## src/rtl/axil_arb_pkg.sv

```systemverilog
// axil_arb_pkg: shared state/owner types and response constants for the AXI4-Lite memory arbiter
package axil_arb_pkg;

    typedef enum logic [2:0] {IDLE, RD, WR, ERR_R, ERR_W} arb_state_t;
    typedef enum logic {OWN_M0, OWN_M1} owner_t;

    localparam logic [1:0]  RESP_OKAY   = 2'b00;
    localparam logic [1:0]  RESP_SLVERR = 2'b10;
    localparam logic [31:0] ERR_RDATA   = 32'hDEADBEEF;

endpackage

```

## src/rtl/rr_pick2.sv

```systemverilog
// rr_pick2: two-way round-robin picker; on a tie the master not served last wins
module rr_pick2
    import axil_arb_pkg::*;
(
    input  logic   req0,
    input  logic   req1,
    input  owner_t last,
    output owner_t grant
);

    assign grant = (req1 && (!req0 || last == OWN_M0)) ? OWN_M1 : OWN_M0;

endmodule

```

## src/rtl/axil_mem_arbiter.sv

```systemverilog
// axil_mem_arbiter: shares one AXI4-Lite memory slave between fetch (M0, read-only) and LSU (M1)
module axil_mem_arbiter
    import axil_arb_pkg::*;
#(
    parameter int AXI_AWIDTH  = 32,
    parameter int AXI_DWIDTH  = 32,
    parameter int TIMEOUT_CYC = 16
)(
    input  logic                    AXI_ACLK,
    input  logic                    AXI_ARESETN,
    input  logic [AXI_AWIDTH-1:0]   M0_AXI_ARADDR,
    input  logic                    M0_AXI_ARVALID,
    output logic                    M0_AXI_ARREADY,
    output logic [AXI_DWIDTH-1:0]   M0_AXI_RDATA,
    output logic [1:0]              M0_AXI_RRESP,
    output logic                    M0_AXI_RVALID,
    input  logic                    M0_AXI_RREADY,
    input  logic [AXI_AWIDTH-1:0]   M1_AXI_AWADDR,
    input  logic                    M1_AXI_AWVALID,
    output logic                    M1_AXI_AWREADY,
    input  logic [AXI_DWIDTH-1:0]   M1_AXI_WDATA,
    input  logic [AXI_DWIDTH/8-1:0] M1_AXI_WSTRB,
    input  logic                    M1_AXI_WVALID,
    output logic                    M1_AXI_WREADY,
    output logic [1:0]              M1_AXI_BRESP,
    output logic                    M1_AXI_BVALID,
    input  logic                    M1_AXI_BREADY,
    input  logic [AXI_AWIDTH-1:0]   M1_AXI_ARADDR,
    input  logic                    M1_AXI_ARVALID,
    output logic                    M1_AXI_ARREADY,
    output logic [AXI_DWIDTH-1:0]   M1_AXI_RDATA,
    output logic [1:0]              M1_AXI_RRESP,
    output logic                    M1_AXI_RVALID,
    input  logic                    M1_AXI_RREADY,
    output logic [AXI_AWIDTH-1:0]   S_AXI_AWADDR,
    output logic                    S_AXI_AWVALID,
    input  logic                    S_AXI_AWREADY,
    output logic [AXI_DWIDTH-1:0]   S_AXI_WDATA,
    output logic [AXI_DWIDTH/8-1:0] S_AXI_WSTRB,
    output logic                    S_AXI_WVALID,
    input  logic                    S_AXI_WREADY,
    input  logic [1:0]              S_AXI_BRESP,
    input  logic                    S_AXI_BVALID,
    output logic                    S_AXI_BREADY,
    output logic [AXI_AWIDTH-1:0]   S_AXI_ARADDR,
    output logic                    S_AXI_ARVALID,
    input  logic                    S_AXI_ARREADY,
    input  logic [AXI_DWIDTH-1:0]   S_AXI_RDATA,
    input  logic [1:0]              S_AXI_RRESP,
    input  logic                    S_AXI_RVALID,
    output logic                    S_AXI_RREADY
);

    localparam int TW = $clog2(TIMEOUT_CYC + 1);

    arb_state_t    state, state_nx;
    owner_t        owner, last, pick;
    logic [TW-1:0] timer;
    logic          rq0, rq1r, rq1w, any_rq, rd_done, wr_done, tmo, first, err_ack;
    logic          g_rd0, g_rd1, g_wr, e_r0, e_r1, e_w;

    assign rq0    = M0_AXI_ARVALID;
    assign rq1r   = M1_AXI_ARVALID;
    assign rq1w   = M1_AXI_AWVALID & M1_AXI_WVALID;
    assign any_rq = rq0 | rq1r | rq1w;

    rr_pick2 u_pick (
        .req0  (rq0),
        .req1  (rq1r | rq1w),
        .last  (last),
        .grant (pick)
    );

    assign rd_done = S_AXI_RVALID & S_AXI_RREADY;
    assign wr_done = S_AXI_BVALID & S_AXI_BREADY;
    assign tmo     = timer == TW'(TIMEOUT_CYC - 1);
    // timer restarts on every state change, so it also marks the first cycle of an error state
    assign first   = timer == '0;
    assign err_ack = owner == OWN_M0 ? M0_AXI_RREADY : M1_AXI_RREADY;

    always_ff @(posedge AXI_ACLK or negedge AXI_ARESETN) begin
        if (!AXI_ARESETN) begin
            state <= IDLE;
            owner <= OWN_M0;
            last  <= OWN_M1;
            timer <= '0;
        end else begin
            state <= state_nx;
            if (state == IDLE && any_rq) begin
                owner <= pick;
                last  <= pick;
            end
            timer <= (state_nx != state) ? '0 : timer + TW'(timer != TW'(TIMEOUT_CYC));
        end
    end

    always_comb begin
        state_nx = state;
        case (state)
            IDLE:    if (any_rq) state_nx = (pick == OWN_M1 && rq1w) ? WR : RD;
            RD:      state_nx = rd_done ? IDLE : tmo ? ERR_R : RD;
            WR:      state_nx = wr_done ? IDLE : tmo ? ERR_W : WR;
            ERR_R:   if (err_ack) state_nx = IDLE;
            ERR_W:   if (M1_AXI_BREADY) state_nx = IDLE;
            default: state_nx = IDLE;
        endcase
    end

    assign g_rd0 = state == RD && owner == OWN_M0;
    assign g_rd1 = state == RD && owner == OWN_M1;
    assign g_wr  = state == WR;
    assign e_r0  = state == ERR_R && owner == OWN_M0;
    assign e_r1  = state == ERR_R && owner == OWN_M1;
    assign e_w   = state == ERR_W;

    assign S_AXI_ARADDR  = g_rd0 ? M0_AXI_ARADDR : g_rd1 ? M1_AXI_ARADDR : '0;
    assign S_AXI_ARVALID = g_rd0 ? M0_AXI_ARVALID : g_rd1 & M1_AXI_ARVALID;
    assign S_AXI_RREADY  = g_rd0 ? M0_AXI_RREADY : g_rd1 & M1_AXI_RREADY;
    assign S_AXI_AWADDR  = g_wr ? M1_AXI_AWADDR : '0;
    assign S_AXI_AWVALID = g_wr & M1_AXI_AWVALID;
    assign S_AXI_WDATA   = g_wr ? M1_AXI_WDATA : '0;
    assign S_AXI_WSTRB   = g_wr ? M1_AXI_WSTRB : '0;
    assign S_AXI_WVALID  = g_wr & M1_AXI_WVALID;
    assign S_AXI_BREADY  = g_wr & M1_AXI_BREADY;

    assign M0_AXI_ARREADY = g_rd0 ? S_AXI_ARREADY : e_r0 & first;
    assign M0_AXI_RVALID  = g_rd0 ? S_AXI_RVALID : e_r0;
    assign M0_AXI_RDATA   = g_rd0 ? S_AXI_RDATA : e_r0 ? AXI_DWIDTH'(ERR_RDATA) : '0;
    assign M0_AXI_RRESP   = g_rd0 ? S_AXI_RRESP : e_r0 ? RESP_SLVERR : RESP_OKAY;

    assign M1_AXI_ARREADY = g_rd1 ? S_AXI_ARREADY : e_r1 & first;
    assign M1_AXI_RVALID  = g_rd1 ? S_AXI_RVALID : e_r1;
    assign M1_AXI_RDATA   = g_rd1 ? S_AXI_RDATA : e_r1 ? AXI_DWIDTH'(ERR_RDATA) : '0;
    assign M1_AXI_RRESP   = g_rd1 ? S_AXI_RRESP : e_r1 ? RESP_SLVERR : RESP_OKAY;

    assign M1_AXI_AWREADY = g_wr ? S_AXI_AWREADY : e_w & first;
    assign M1_AXI_WREADY  = g_wr ? S_AXI_WREADY : e_w & first;
    assign M1_AXI_BVALID  = g_wr ? S_AXI_BVALID : e_w;
    assign M1_AXI_BRESP   = g_wr ? S_AXI_BRESP : e_w ? RESP_SLVERR : RESP_OKAY;

endmodule

```

## config.mk

```make
export PLATFORM = ihp-sg13g2
export DESIGN_NAME = axil_mem_arbiter
export DESIGN_NICKNAME = d
export VERILOG_FILES = /design/src/rtl/axil_arb_pkg.sv /design/src/rtl/rr_pick2.sv /design/src/rtl/axil_mem_arbiter.sv
export SDC_FILE = /design/constraint.sdc
export NUM_CORES = 1
export LEC_CHECK = 0
export BUFFER_PORTS_ARGS = -buffer_cell sg13g2_buf_2
export CORE_UTILIZATION = 37
export CTS_BUF_LIST = sg13g2_buf_8
export CTS_CLUSTER_DIAMETER = 60
export DETAILED_ROUTE_END_ITERATION = 10
export PLACE_DENSITY = 0.95
export SYNTH_ARGS = -nofsm -noshare
export SYNTH_HDL_FRONTEND = slang
export SYNTH_SLANG_ARGS = --single-unit
```

## constraint.sdc

```tcl
create_clock -name AXI_ACLK -period 2.4 [get_ports AXI_ACLK]
set_input_delay 0.36 -clock AXI_ACLK [delete_from_list [all_inputs] [get_ports AXI_ACLK]]
set_output_delay 0.36 -clock AXI_ACLK [all_outputs]
set_load 0.1 [all_outputs]
```

==> summary.txt, run 1 <==
Global routing
  • Tot GR Track Use: between 10% and 20%
  • Pin count of the biggest net entering global routing: 9
  • Overflow left after global routing: 0
  • First-pass GRT wire length: 30270 microns
  • Antenna violations before repair: 0
  • Vias in the first global route: 3780

Floorplanning
  • Initial core utilization: 38.01%
  • Core area: ~11000 sq um
  • Die height: 139.5 microns
  • Die Area: approximately 20000 sq um
  • Tap cells: 0
  • Width of the die: 139.5 microns
  • Num ports: approximately 360
  • Num rows: 27

Timing
  • Period utilization: between 80% and 90%
  • Final Max Slew Viols: 0
  • RSZ-0062 raised after global routing: no
  • Worst Max-Slew Pin Slew: approximately 0.23 ns
  • Final setup TNS: 0 ns
  • Max-fanout violation count: 0
  • Final Hold Vio Count: 0
  • Min Tclk post-route: a little under 2 ns
  • Final setup viols: 0
  • Fin Clk Skew: between 0.001 and 0.0015 ns
  • Relative slew slack: around 91%
  • Max Freq: 510.6 MHz
  • Final WS setup: between 0.4 and 0.5 ns

Synthesis
  • Synth top area cells: and2_1 29%, a21o_1 18%, dfrbpq_1 12%
  • Post-synth top area share: about 29%
  • Multiplexer share of the synthesized area: 0.8981%
  • Area of the mapped netlist: 4041 sq um
  • Xor and xnor area share after synthesis: ~1.1%
  • Yosys reg bits: 10
  • Synthesized Nets: about 550
  • Post-synth top area cell: and2_1
  • Syn_area_per_cell: around 11 sq um
  • Simple-Gate Fraction of Synth Area: between 40% and 50%
  • Complex-gate fraction of the synthesized area: between 20 and 30%
  • Synth warnings: 1
  • Sequential-to-total area share from yosys stat: ~12%
  • Largest family of logic cells by synthesized area: simple AND/OR/NAND/NOR gates
  • Synth Instances: between 300 and 400
  • Cell variety after synth: 31

Placement
  • Place WS: between 0.6 and 0.7 ns
  • Hpwl dp: roughly 20000 microns
  • IO Port Bufs: 363
  • Gpl congestion: 0.7690

Hold path
  • Hold/Removal Path Class: reg -> reg

Critical path
  • Req. time, crit path: around 2.0 ns
  • CP Capture Type: output pin
  • Critical path fanouts, max: 8
  • Crit path launch type: flip-flop
  • Worst Path Arrival: 1.60 ns
  • WS Path Type: reg -> out

Power and ir drop
  • PD cells: a little under 800 nW/um^2
  • Comb pwr share: between 90% and 100%
  • P_int: 1.459 mW
  • Psw: between 4 and 5 mW
  • Sw Share: around three quarters
  • Max rail drop VDD: roughly 15 mV
  • Pleak: around 270 nW
  • Clock network power share: under 10%
  • Seq pwr share: approximately 6.0%

Layout
  • Total Nets Final: ~930
  • Filler cells: about 530
  • # diodes: 0
  • Layout cell share with drive strength beyond 1: about half
  • Area grow syn2layout: 81.95%

Clocking
  • Total CTS buffers: 3
  • Clk buf depth: 2
  • Clk sinks: 10
  • Hold_buf cts: 0
  • CTS root buf: buf_8
  • # H-tree levels: 1
  • Reg clk slew, reported paths: ~0.02 ns
  • CTS tree: done
  • Setup Buffers After CTS: 0
  • Worst skew pair latency: approximately 0.13 ns
  • # resized after CTS: 0

Detailed routing
  • Total routed wirelength: 21710 microns
  • DRT Pass-1 Iters: 4
  • Number of nets with antenna violations after routing: 0
  • Wire length per cell: a little under 30 microns
  • 1st-iter DRT viols: roughly 220
  • DR vias/cell: 5.333
  • DR DRC count: 0
  • Vias: 4000

Job
  • Maxcap violations: 0

Status
  • Status: complete, no violations
==> cell usage in the layout (no fill, tap or decap), types with 3 or more instances in the layout <==
cell type,count
buf_1,45
nor3_1,7
or2_1,4
and2_1,127
nand2b_1,4
a21oi_1,42
a21o_1,56
nand2_1,15
dfrbpq_1,10
nor2_2,3
buf_2,366
o21ai_1,6
nor2_1,35
buf_8,3
nand3_1,4
inv_1,4
==> worst max-delay path, stage by stage (launching register included) <==
cell and delay [ns]:
dfrbpq_1 0.19, buf_1 0.14, nor2b_2 0.13, and2_1 0.19, buf_1 0.17, buf_1 0.16
buf_1 0.16, and2_1 0.12, buf_2 0.21
==> routing by layer <==
| metal | routed length [microns] | global-route usage (%) | vias to the layer above |
|---|---|---|---|
| Metal1 | - | - | 1979 |
| Metal2 | 9836 | 33.25 | 1882 |
| Metal3 | 11080 | 24.39 | 139 |
| Metal4 | 793 | 0.3832 | 0 |
| Metal5 | 0 | 0 | - |
==> Yosys cell counts <==
library cell  instances
nor3_1                7
or2_1                 4
nand2b_2              2
and3_1                1
nand2b_1              4
xor2_1                2
a21oi_1              42
nand3_1               4
nor2b_2               2
nor2_2                3
buf_16                1
buf_8                 6
nand2_1              15
nor2_1               35
inv_1                 4
or3_1                 2
mux2_1                2
nand3b_1              1
nand4_1               1
o21ai_1               6
and2_1              127
dfrbpq_1             10
a221oi_1              1
buf_4                 2
a21o_1               56
buf_2                 9
nor3_2                1
buf_1                15
nor4_1                1
nor2b_1               2
xnor2_1               1
==> stage by stage <==
stage | instance area [sq um] | hold slack, ns | total power, mW | instances | utilization, %
after floorplan | 4041 | 0.2796 | 4.598 | 369 | -
after global placement | 7281 | 0.2941 | 5.488 | 747 | 68.49
after detailed placement | 7281 | 0.3141 | 5.564 | 747 | 68.49
after CTS | 7352 | 0.3169 | 5.708 | 750 | 69.16
after global routing | 7352 | 0.3507 | 5.909 | 750 | 69.16
final | 7352 | 0.3188 | 5.728 | 750 | 69.16
==> power by group through the flow <==
stage	Sequential, mW	Clock, mW	Combinational [mW]
finish	0.341	0.134	5.25
global route	0.348	0.140	5.42
CTS	0.340	0.135	5.23
detailed placement	0.341	0	5.22
global placement	0.338	0	5.15
floorplan	0.328	0	4.27
==> worst paths after layout <==
check | endpoint | cells after the start | slack [ns] | from
worst max-delay path | M1_AXI_BRESP[0] | 8 | 0.44 | state[2]
worst min-delay path | last | 1 | 0.32 | last
worst max register to register | timer[0] | 6 | 1.03 | owner
worst min register to register | last | 1 | 0.32 | last
max in group asynchronous | last | 2 | 1.72 | AXI_ARESETN
min in group asynchronous | timer[1] | 1 | 0.42 | AXI_ARESETN
==> final cells by class <==
cell class              instances  area (sq um)  share of cell area, %
clock buffers                   3         70.76                 0.9625
inverters                       4         21.77                 0.2962
multi-input cells             322          3123                  42.47
flip-flops and latches         10         489.9                  6.663
repair buffers                411          3647                  49.61
==> logic make-up (layout without fill, tap and decap cells) <==
group | count (synthesis) | in the layout
multiplexers | 2 | 2
flip-flops | 10 | 10
buffers and inverters | 37 | 418
AND/OR/NAND/NOR | 212 | 212
AO/OA/AOI/OAI | 105 | 105
XOR/XNOR | 3 | 3
==> flip-flops by register name, indices dropped and copies added, names as in the netlist <==
name / flops
last: 1
owner: 1
timer: 5
state: 3
(Power assumes the default switching activity.)
==> inputs of run 2 (changes only) <==
Settings changed: CORE_UTILIZATION 37 to 31, PLACE_DENSITY 0.95 to 0.88.
Clock period 2.4 ns to 1.8 ns, I/O delays scaled along.
==> summary.txt, run 2 (synthesis gave the netlist of run 1 again) <==
Power and ir drop
  • Max rail drop VDD: 18.47 mV (+26%)
  • Sw Share: 66.50% (-8.0 points)
  • Pleak: 325.6 nW (+19%)
  • P_int: 2.986 mW (+100%)
  • Seq pwr share: 5.3% (-0.7 points)
  • Psw: 5.928 mW (+39%)
  • PD cells: 906.6 nW/um^2 (+16%)
  • Comb pwr share: 92.8% (+1.1 points)
  • Clock network power share: 2.0% (-0.3 points)

Floorplanning
  • Num rows: 29 (+7.4%)
  • Die height: 149.2 microns (+6.9%)
  • Tap cells: 0 (unchanged)
  • Die Area: 22250 sq um (+14%)
  • Width of the die: 149.2 microns (+6.9%)
  • Core area: 12470 sq um (+17%)
  • Num ports: 364 (unchanged)
  • Initial core utilization: 32.40% (-5.6 points)

Detailed routing
  • 1st-iter DRT viols: 331 (+52%)
  • Total routed wirelength: 24690 microns (+14%)
  • Vias: 4117 (+2.9%)
  • Wire length per cell: 32.78 microns (+13%)
  • DR vias/cell: 5.467 (+2.5%)
  • DR DRC count: 0 (unchanged)
  • Number of nets with antenna violations after routing: 0 (unchanged)
  • DRT Pass-1 Iters: 5 (+1)

Placement
  • DP Area: 9751 sq um (+34%)
  • Placed instance count: 750 (+0.40%)
  • Place WS: 0.2395 ns (-0.3742 ns)
  • Gpl congestion: 0.7255 (-5.7%)
  • Hpwl dp: 22820 microns (+16%)
  • IO Port Bufs: 363 (unchanged)

Global routing
  • Pin count of the biggest net entering global routing: 9 (unchanged)
  • Overflow left after global routing: 0 (unchanged)
  • First-pass GRT wire length: 33620 microns (+11%)
  • Antenna violations before repair: 0 (unchanged)
  • Vias in the first global route: 3928 (+3.9%)
  • Tot GR Track Use: 14.05% (-0.20 points)

Timing
  • Final Max Slew Viols: 0 (unchanged)
  • Final Hold Vio Count: 0 (unchanged)
  • Period utilization: between 90 and 100%
  • Final setup viols: 0 (unchanged)
  • Max-fanout violation count: 0 (unchanged)
  • Relative slew slack: 90.22% (-0.48 points)
  • Min Tclk post-route: approximately 1.7 ns
  • Worst Max-Slew Pin Slew: 0.2453 ns (+0.01204 ns)
  • Fin Clk Skew: 0.0003266 ns (-0.0009874 ns)
  • Max Freq: 576.6 MHz
  • Final WS setup: 0.06568 ns (-0.3758 ns)
  • Final setup TNS: 0 ns (unchanged)

Layout
  • Commonest non-fill, non-tap cell in the layout: buf_2
  • Max reg flops: 5 (unchanged)
  • Finished Layout Cells: 753 (+0.40%)
  • Most frequent cells in the layout: 297 x buf_2, 127 x and2_1, 67 x buf_16, 56 x a21o_1, 47 x buf_1
  • Layout cell share with drive strength beyond 1: 50.20% (-0.067 points)
  • Area grow syn2layout: 143.3%
  • Total Nets Final: 937 (+0.32%)
  • Biggest regs: timer: 5 flops, state: 3 flops
  • # diodes: 0 (unchanged)
  • Final Cell Area: 9832 sq um (+34%)
  • Largest Register: timer

Clocking
  • Setup Buffers After CTS: 0 (unchanged)
  • Worst skew pair latency: 0.12 ns (about the same)
  • # H-tree levels: 1 (unchanged)
  • CTS root buf: buf_8
  • Total CTS buffers: 3 (unchanged)
  • Reg clk slew, reported paths: 0.02 ns (about the same)
  • Clk sinks: 10 (unchanged)
  • Clk buf depth: 2 (unchanged)
  • CTS tree: done

Status
  • Status: complete, no violations

Hold path
  • Hold/Removal Path Class: reg -> reg

Critical path
  • CP Cell Sequence: inv_1 -> buf_1 -> buf_1 -> buf_1 -> a21oi_1 -> nor2_1 -> buf_2
  • Req. time, crit path: 1.53 ns (-0.51 ns)
  • CP Capture Type: output pin
  • Max stage delay on crit path: 0.24 ns (+0.03 ns)
  • Most frequent CP cell: buf_1
  • Slowest cell on crit path: dfrbpq_1
  • Worst Path Arrival: 1.46 ns (-0.14 ns)
  • Critical path fanouts, max: 8 (unchanged)
  • Crit path launch type: flip-flop
  • WS Path Type: reg -> out

Job
  • Maxcap violations: 0 (unchanged)
-- run 2: changes by cell type in the layout (fill, tap and decap cells not counted) --
cell / delta
buf_2: -69
buf_16: +67
buf_4: +2
buf_1: +2
buf_8: +1
-- run 2: layout make-up --
cell class | count | area [sq um]
clock buffer | 3 | 70.76
fill | 471 | 2638
inverter | 4 | 21.77
timing repair buffer | 414 | 6127
multi-input combinational | 322 | 3123
sequential | 10 | 489.9
-- run 2: worst max-delay path: cells and delay by family (launching register included) --
family          cells  cell delay (ns)
compound gates      1             0.10
buf+inv             5             0.90
flops               1             0.24
simple gates        1             0.09
-- run 2: routing by layer --
metal	vias up	GRT usage [%]	routed length [microns]	share of wire, %
Metal5	-	0	7	0.028
Metal4	2	0.7866	1225	5.0
Metal1	1989	-	-	-
Metal3	214	21.79	11440	46
Metal2	1912	35.19	12010	49
-- run 2: timing repair --
action | CTS | global route
endpoints found under the setup margin | 0 | 2
hold buffers | 0 | 0
resized for setup | 0 | 2
-- run 2: path summary, 6_finish.rpt --
check	start	endpoint	slack, ns	depth (start not counted)
worst min register to register	last	last	0.31	1
worst min-delay path	last	last	0.31	1
max in group asynchronous	AXI_ARESETN	last	1.22	2
worst max register to register	owner	timer[0]	0.56	5
min in group asynchronous	AXI_ARESETN	timer[1]	0.33	1
worst max-delay path	owner	S_AXI_ARADDR[20]	0.07	7
-- run 2: stage by stage --
step                power [mW]  hold WS [ns]  utilization [%]
finish                   8.914        0.3085            78.84
global route             9.163        0.3327            78.84
CTS                      8.872        0.3073            78.76
detailed placement       8.685        0.2999            78.19
global placement         8.524        0.2998            78.19
floorplan                6.131        0.2796                -
-- run 2: power by group through the flow --
stage               combinational, mW  sequential [mW]  clock (mW)
global route                     8.50            0.481       0.187
finish                           8.27            0.470       0.174
CTS                              8.22            0.471       0.176
floorplan                        5.69            0.437           0
detailed placement               8.21            0.473           0
global placement                 8.06            0.465           0
